--- config.mk ---
export PLATFORM = ihp-sg13g2
export DESIGN_NAME = secuenciador_tirar
export DESIGN_NICKNAME = d
export VERILOG_FILES = /design/src/rtl/secuenciador_tirar.sv
export SDC_FILE = /design/constraint.sdc
export NUM_CORES = 1
export LEC_CHECK = 0
export ABC_AREA = 1
export BUFFER_PORTS_ARGS = -buffer_cell sg13g2_buf_2
export CORE_AREA = 24 24 87 90
export DETAILED_ROUTE_END_ITERATION = 7
export DIE_AREA = 0 0 111 114
export PLACE_DENSITY = 0.65
export SLEW_MARGIN = 20
export SYNTH_ARGS = -nofsm -noshare
export SYNTH_HDL_FRONTEND = slang
export SYNTH_SLANG_ARGS = --single-unit
--- constraint.sdc ---
create_clock -name clk_i -period 0.8 [get_ports clk_i]
set_input_delay 0.08 -clock clk_i [delete_from_list [all_inputs] [get_ports clk_i]]
set_output_delay 0.08 -clock clk_i [all_outputs]
set_load 0.01 [all_outputs]
--- src/rtl/secuenciador_tirar.sv ---
// Throw/discard counter sequencer: loads the counter with N pulses, then drains it at the tick rate.
// Optional build macro TIRAR_TIMEOUT_EN adds a DESCARGA tick timeout that leads to ERROR.
//
// state    | meaning
// DRENAR   | draining stale counter contents after reset/abort
// IDLE     | ready for a new job
// CARGA    | pulsing iniciar once per cycle, N cycles
// DESCARGA | draining the counter, one tirar_o per decrement
// FIN      | one-cycle job-complete pulse
// ERROR    | timeout, waits for abort_i
module secuenciador_tirar #(
  parameter int CNT_W         = 5,
  parameter int TIMEOUT_TICKS = 64
) (
  input  logic             clk_i,
  input  logic             rst_n_i,
  input  logic             clk_en_i,
  input  logic             req_valid_i,
  input  logic [CNT_W-1:0] req_cant_i,
  output logic             req_ready_o,
  input  logic             abort_i,
  output logic             cnt_iniciar_o,
  output logic             cnt_decrementar_o,
  input  logic             cnt_done_i,
  output logic             tirar_o,
  output logic [CNT_W-1:0] tirados_o,
  output logic             busy_o,
  output logic             fin_o,
  output logic             err_o
);

  typedef enum logic [2:0] {
    S_DRENAR,
    S_IDLE,
    S_CARGA,
    S_DESCARGA,
    S_FIN,
    S_ERROR
  } state_t;

  if (TIMEOUT_TICKS < 1) begin : g_bad_timeout
    $error("TIMEOUT_TICKS must be at least 1");
  end

  state_t           state_q, state_d;
  logic [CNT_W-1:0] load_q, load_d;
  logic [CNT_W-1:0] tirados_q, tirados_d;

`ifdef TIRAR_TIMEOUT_EN
  localparam int TW = $clog2(TIMEOUT_TICKS + 1);
  logic [TW-1:0] tick_q, tick_d;
`endif

  always_ff @(posedge clk_i or negedge rst_n_i) begin
    if (!rst_n_i) begin
      state_q   <= S_DRENAR;
      load_q    <= '0;
      tirados_q <= '0;
`ifdef TIRAR_TIMEOUT_EN
      tick_q    <= '0;
`endif
    end else begin
      state_q   <= state_d;
      load_q    <= load_d;
      tirados_q <= tirados_d;
`ifdef TIRAR_TIMEOUT_EN
      tick_q    <= tick_d;
`endif
    end
  end

  always_comb begin
    state_d           = state_q;
    load_d            = load_q;
    tirados_d         = tirados_q;
`ifdef TIRAR_TIMEOUT_EN
    tick_d            = tick_q;
`endif
    req_ready_o       = 1'b0;
    cnt_iniciar_o     = 1'b0;
    cnt_decrementar_o = 1'b0;
    busy_o            = 1'b1;
    fin_o             = 1'b0;
    err_o             = 1'b0;
    // done wins over a coincident tick: the counter is already empty
    tirar_o           = (state_q == S_DESCARGA) && clk_en_i && !cnt_done_i;

    case (state_q)
      S_DRENAR: begin
        cnt_decrementar_o = 1'b1;
        if (cnt_done_i) state_d = S_IDLE;
      end
      S_IDLE: begin
        req_ready_o = 1'b1;
        busy_o      = 1'b0;
        if (req_valid_i) begin
          load_d    = req_cant_i;
          tirados_d = '0;
          state_d   = (req_cant_i == '0) ? S_FIN : S_CARGA;
        end
      end
      S_CARGA: begin
        cnt_iniciar_o = 1'b1;
        load_d        = load_q - CNT_W'(1);
        if (load_q == CNT_W'(1)) begin
          state_d = S_DESCARGA;
`ifdef TIRAR_TIMEOUT_EN
          tick_d  = TW'(TIMEOUT_TICKS);
`endif
        end
      end
      S_DESCARGA: begin
        cnt_decrementar_o = 1'b1;
        if (tirar_o && (tirados_q != '1)) tirados_d = tirados_q + CNT_W'(1);
        if (cnt_done_i) state_d = S_FIN;
`ifdef TIRAR_TIMEOUT_EN
        else if (clk_en_i) begin
          if (tick_q == TW'(1)) state_d = S_ERROR;
          else tick_d = tick_q - TW'(1);
        end
`endif
      end
      S_FIN: begin
        fin_o   = 1'b1;
        state_d = S_IDLE;
      end
      S_ERROR: begin
`ifdef TIRAR_TIMEOUT_EN
        err_o = 1'b1;
`else
        state_d = S_DRENAR;
`endif
      end
      default: state_d = S_DRENAR;
    endcase

    if (abort_i && (state_q == S_CARGA || state_q == S_DESCARGA || state_q == S_ERROR))
      state_d = S_DRENAR;
  end

  assign tirados_o = tirados_q;

endmodule
==> flow_metrics.env, run 1 <==
export IMPL_status="finished, violations left"
export IMPL_violations="setup timing"
export IMPL_dominantRegCellSynth="dfrbpq_1"
export IMPL_tightest_slew_ns=0.221
export IMPL_totalPowerFinal_mw=3.31
export IMPL_worstHoldStart="req_cant_i[0]"
export IMPL_ctsLongestPathBuffers=2
export IMPL_rows=16
export IMPL_hold_path_class="in -> reg"
export IMPL_overflow=0
export IMPL_required_ns=0.86
export IMPL_diodes=0
export IMPL_ys_top_cells_by_area="dfrbpq_1 40%, nand2_1 12%, nand3_1 5.7%"
export IMPL_dieArea_um2=12700
export IMPL_drcViolationCount=0
export IMPL_critical_path_class="reg -> reg"
export IMPL_antenna_found_initial=0
export IMPL_chipHeight_um=114
export IMPL_grt_max_degree=8
export IMPL_detail_route_wl_per_cell_um=21.4
export IMPL_io_pins=23
export IMPL_cp_max_fo=3
export IMPL_die_w_um=111
export IMPL_setup_ws_ns=-0.180
export IMPL_finalCritPeriodShare_pct=122
export IMPL_drive_gt1_share_pct=40.8
export IMPL_power_density_nw_per_um2=1420
export IMPL_grt_util_all_layers_pct=4.45
export IMPL_syn_area_per_cell_um2=12.9
export IMPL_fanout_violations=0
export IMPL_num_tap_cells=0
export IMPL_coreArea_um2=3800
export IMPL_cts_hold_buf=0
export IMPL_seq_area_frac_synth_pct=40.3
export IMPL_wl_mm=4.10
export IMPL_first_iter_violations=88
export IMPL_irDropWorstVdd_v=0.0168
export IMPL_grt_pass1_vias=1015
export IMPL_cp_startpoint="state_q[2]"
export IMPL_yosys_area_top_type="dfrbpq_1"
export IMPL_tritoncts="built"
export IMPL_report_final_slew_viol_count=0
export IMPL_critPathCaptureType="register"
export IMPL_syn_nets=134
export IMPL_fin_area_um2=2330
export IMPL_power_leakage_nw=105
export IMPL_hold_viol=0
export IMPL_numPortBuffers=21
export IMPL_vias_per_cell=5.32
export IMPL_fin_worst_skew_ns=0.000994
export IMPL_insertion_delay_ns=0.17
export IMPL_fmax_mhz=1020
export IMPL_min_period_ns=0.980
export IMPL_vias=1016
export IMPL_drtPass1Iterations=4
export IMPL_ys_types=23
export IMPL_fin_cells=191
export IMPL_metal3WireLength_mm=1.56
export IMPL_syn_inst=123
export IMPL_startpoint_type="register"
export IMPL_mostFrequentLayoutCells="31 x buf_1, 30 x buf_2, 16 x nand2_2, 16 x nand2_1"
export IMPL_slew_headroom_pct=91.2
export IMPL_cts_sinks=13
export IMPL_start_util_pct=41.6
export IMPL_synth_area_um2=1580
export IMPL_cp_arrival_ns=1.04
export IMPL_clk_pin_slew_ns=0.08
export IMPL_layout_nets=203
export IMPL_postRouteAntennaNets=0
export IMPL_hold_slack_ns=0.0799
export IMPL_rrSetupSlack_ns=-0.18
export IMPL_cts_root_buf="buf_2"
export IMPL_dp_cells=175
export IMPL_ys_ff_latch=13
export IMPL_dp_hpwl_mm=3.10
export IMPL_area_delta_synth_final_pct=47.0
export IMPL_drt_metal2_wl_mm=2.41
export IMPL_postPlaceCellArea_um2=2020
export IMPL_reg2reg_from="state_q[2]"
export IMPL_synth_top_cell_area_share_pct=40.3
export IMPL_cap_violations=0
export IMPL_setup_violations=19
export IMPL_synth_warnings=1
export IMPL_final_common_cell="buf_1"
export IMPL_place_gp_congestion=0.502
export IMPL_cts_max_level=1
export IMPL_grt_pass1_wl_mm=6.13
export IMPL_rsz0062_at_grt="yes"
export IMPL_wl_metal4_um=121
export IMPL_cts_made_buffers=3
==> worst max-delay path, cell delays in order, from the launching register on <==
cell and delay [ns]:
dfrbpq_2 0.24, inv_8 0.03, buf_1 0.07, buf_1 0.09, nand2_2 0.05, buf_1 0.08
a21oi_2 0.06, nor2_2 0.06, nand4_1 0.13, nand2_2 0.07
==> cells by family (layout without fill, tap and decap cells) <==
group | after synthesis | after routing | share of synthesized area (%)
XOR/XNOR | 1 | 1 | 0.917
AO/OA/AOI/OAI | 18 | 18 | 10.3
flip-flops | 13 | 13 | 40.3
buffers and inverters | 18 | 86 | 8.83
other | 1 | 1 | 0.459
AND/OR/NAND/NOR | 72 | 72 | 39.2
==> cells in the mapped netlist (2+ instances only) <==
| library cell | count |
|---|---|
| nand2_1 | 26 |
| dfrbpq_1 | 13 |
| inv_1 | 11 |
| nor2_1 | 11 |
| nand3_1 | 10 |
| a21oi_1 | 9 |
| o21ai_1 | 9 |
| nand2_2 | 6 |
| nand2b_1 | 5 |
| inv_4 | 3 |
| nor2_2 | 3 |
| nor3_1 | 3 |
| nand3b_1 | 2 |
| nand4_1 | 2 |
| nor2b_1 | 2 |
==> layout make-up <==
| class | instances | area [µm²] |
|---|---|---|
| timing repair buffer | 66 | 640 |
| fill | 225 | 1480 |
| multi-input combinational | 91 | 878 |
| sequential | 13 | 642 |
| inverter | 16 | 125 |
| tie | 1 | 7.26 |
| clock inverter | 1 | 5.44 |
| clock buffer | 3 | 27.2 |
==> per-layer routing <==
metal   global-route usage (%)  share of wire [%]  vias up
Metal2                    12.8                 59      449
Metal4                       0                3.0        0
Metal3                    5.97                 38       28
Metal1                       -                  -      539
Metal5                       0                  0        -
==> sequential cells by signal, indices dropped and copies added (netlist names) <==
signal     count
load_q         5
tirados_o      5
state_q        3
==> stage by stage <==
step                      worst slack (ns)  setup TNS, ns  utilization, %
after detailed placement            -0.159          -1.34            53.1
after CTS                           -0.159          -2.44            58.3
final                               -0.180          -2.60            61.2
after floorplan                     -0.111         -0.886               -
after global placement              -0.121          -1.04            53.1
after global routing                -0.267          -3.97            61.2
==> path summary, 6_finish.rpt <==
kind / endpoint / depth (start not counted)
setup / recovery: state_q[0] / 9
hold / removal: load_q[0] / 3
setup reg to reg: state_q[0] / 9
hold reg to reg: tirados_o[4] / 2
max in group asynchronous: tirados_o[4] / 2
min in group asynchronous: state_q[0] / 1
==> repair_timing <==
item | CTS | global route
setup buffers | 9 | 3
pin swaps | 7 | 11
endpoints found under the setup margin | 19 | 19
resized for setup | 18 | 19
==> power breakdown <==
group          internal, mW  switching (mW)
clock                0.0795           0.140
sequential             1.18           0.114
combinational         0.866           0.930
total                  2.13            1.18
(Power assumes the default switching activity.)
==> run 2: changes to the inputs <==
ABC_AREA = unset   (was 1)
PLACE_DENSITY = unset   (was 0.65)
==> run 2 against run 1 <==
The flow still finishes with violations (setup timing). Fmax shrank 3.0%. Design area grew 2.6%. Critical endpoint is now tirados_o[1]. Synthesized area shrank 1.3%. Setup slack lost 0.030 ns. Total power grew 7.0%. Sequential power grew 5%. Clock power shrank 4%. Combinational power grew 10%. Utilization grew 1.6 points. Flip-flop and latch count is the same.
==> flow_metrics.env, run 2 <==
export IMPL_p_sw_share_pct=32.2
export IMPL_dieArea_um2=12700
export IMPL_final_util_pct=62.7
export IMPL_cp_max_fo=4
export IMPL_grt_max_degree=9
export IMPL_fin_cells=188
export IMPL_io_pins=23
export IMPL_cp_arrival_ns=1.07
export IMPL_wl_metal4_um=94
export IMPL_critPathCaptureType="register"
export IMPL_fanout_violations=0
export IMPL_coreArea_um2=3800
export IMPL_rows=16
export IMPL_combPwrFrac_pct=55.9
export IMPL_cts_sinks=13
export IMPL_grt_util_all_layers_pct=4.48
export IMPL_diodes=0
export IMPL_first_iter_violations=79
export IMPL_syn_nets=114
export IMPL_violations="setup timing"
export IMPL_vias=1014
export IMPL_tightest_slew_ns=0.185
export IMPL_crit_chain="buf_8, inv_4, buf_1, and2_2, buf_2, a221oi_1, nand3b_1"
export IMPL_vias_per_cell=5.39
export IMPL_grt_pass1_wl_mm=6.35
export IMPL_rrSetupSlack_ns=-0.21
export IMPL_startpoint_type="register"
export IMPL_cts_made_buffers=3
export IMPL_chipHeight_um=114
export IMPL_p_clk_share_pct=5.9
export IMPL_syn_area_per_cell_um2=15.2
export IMPL_detail_route_wl_per_cell_um=21.3
export IMPL_slew_headroom_pct=92.6
export IMPL_insertion_delay_ns=0.17
export IMPL_finalCritPeriodShare_pct=126
export IMPL_drtPass1Iterations=4
export IMPL_dominantRegCellSynth="dfrbpq_1"
export IMPL_ctsLongestPathBuffers=2
export IMPL_synth_area_um2=1560
export IMPL_drt_metal2_wl_mm=2.22
export IMPL_numPortBuffers=21
export IMPL_p_int_mw=2.40
export IMPL_dp_cells=160
export IMPL_setup_violations=19
export IMPL_die_w_um=111
export IMPL_cts_hold_buf=0
export IMPL_final_common_cell="buf_1"
export IMPL_mostFrequentLayoutCells="43 x buf_1, 38 x buf_2, 11 x inv_1"
export IMPL_drive_gt1_share_pct=34.6
export IMPL_synth_warnings=1
export IMPL_fin_worst_skew_ns=0.00667
export IMPL_syn_inst=103
export IMPL_cap_violations=0
export IMPL_power_frac_seq_pct=38.2
export IMPL_num_tap_cells=0
export IMPL_irDropWorstVdd_v=0.0171
export IMPL_start_util_pct=41.1
export IMPL_required_ns=0.86
export IMPL_yosys_area_top_type="dfrbpq_1"
export IMPL_ys_top_cells_by_count="13 x dfrbpq_1, 13 x inv_1, 8 x nor2_1"
export IMPL_cts_root_buf="buf_2"
export IMPL_area_delta_synth_final_pct=52.7
export IMPL_critical_path_class="reg -> reg"
export IMPL_metal3WireLength_mm=1.69
export IMPL_switching_power_mw=1.14
export IMPL_path_delay_family="buffers and inverters"
export IMPL_grt_pass1_vias=1035
export IMPL_status="finished, violations left"
export IMPL_wl_mm=4.01
export IMPL_postRouteAntennaNets=0
export IMPL_overflow=0
export IMPL_ys_types=26
export IMPL_ys_top_cells_by_area="dfrbpq_1 41%, a221oi_1 6.5%, mux2_1 5.8%"
export IMPL_antenna_found_initial=0
export IMPL_slowest_stage="dfrbpq_2"
export IMPL_power_density_nw_per_um2=1480
export IMPL_hold_viol=0
export IMPL_cts_max_level=1
export IMPL_hold_path_class="in -> reg"
export IMPL_totalPowerFinal_mw=3.54
export IMPL_ys_ff_latch=13
export IMPL_rsz0062_at_grt="yes"
export IMPL_dp_hpwl_mm=2.91
export IMPL_path_buf_inv=4
export IMPL_layout_nets=200
export IMPL_cpPeakStageDelay_ns=0.23
export IMPL_clk_pin_slew_ns=0.08
export IMPL_synth_top_cell_area_share_pct=40.8
export IMPL_fmax_mhz=990
export IMPL_place_gp_congestion=0.515
export IMPL_power_leakage_nw=101
export IMPL_seq_area_frac_synth_pct=40.8
export IMPL_setup_ws_ns=-0.210
export IMPL_report_final_slew_viol_count=0
export IMPL_min_period_ns=1.01
export IMPL_drcViolationCount=0
export IMPL_tritoncts="built"
run 2: changes by cell type after synthesis, moves of 6 or more:
cell and change:
nand2_1 -23, a221oi_1 +7, nand3_1 -7, and2_1 +6, nand2_2 -6, o21ai_1 -6
run 2: worst min-delay path, cell delays in order:
cell      delay (ns)
buf_2           0.06
inv_1           0.03
a221oi_1        0.06
run 2: power groups by stage:
stage	registers (mW)	clock network, mW	logic [mW]
finish	1.35	0.211	1.98
global route	1.37	0.240	2.18
CTS	1.34	0.220	1.83
detailed placement	1.35	0	1.48
global placement	1.34	0	1.44
floorplan	1.37	0	0.872
run 2: stage by stage:
step | hold slack [ns] | instance area (µm²) | TNS [ns] | setup slack [ns]
after floorplan | 0.177 | 1570 | -1.78 | -0.234
after global placement | 0.269 | 2020 | -1.59 | -0.171
after detailed placement | 0.273 | 2020 | -1.92 | -0.214
after CTS | 0.0825 | 2310 | -2.62 | -0.182
after global routing | 0.0944 | 2390 | -4.02 | -0.271
final | 0.0925 | 2390 | -2.95 | -0.210
run 2: cells by family after synthesis:
family / synth area share (%)
buffers and inverters: 8.48
multiplexers: 5.81
AO/OA/AOI/OAI: 13.6
AND/OR/NAND/NOR: 30.0
other: 0.465
flip-flops: 40.8
XOR/XNOR: 0.929
run 2: final timing paths:
| path | startpoint | end | cells past startpoint |
|---|---|---|---|
| worst max-delay path | state_q[1] | tirados_o[1] | 7 |
| worst min-delay path | req_cant_i[2] | load_q[2] | 3 |
| worst max register to register | state_q[1] | tirados_o[1] | 7 |
| worst min register to register | load_q[4] | load_q[4] | 2 |
| max in group asynchronous | rst_n_i | tirados_o[2] | 2 |
| min in group asynchronous | rst_n_i | state_q[1] | 1 |
run 2: timing repair:
| action | in CTS | in global routing |
|---|---|---|
| resized for setup | 23 | 11 |
| setup buffers | 24 | 4 |
| pin swaps | 12 | 3 |
| setup endpoints to repair | 19 | 19 |
run 2: cell type report:
type	count	area, µm²
Clock buffer	3	27.2
Clock inverter	1	5.44
Fill cell	215	1420
Inverter	13	79.8
Multi-Input combinational cell	72	855
Sequential cell	13	644
Tie cell	1	7.26
Timing Repair Buffer	85	767
run 2: per-layer routing:
layer	track usage, %	vias up	part of all wire, %
Metal2	12.1	442	55
Metal1	-	544	-
Metal3	6.54	28	42
Metal4	0	0	2.3
Metal5	0	-	0
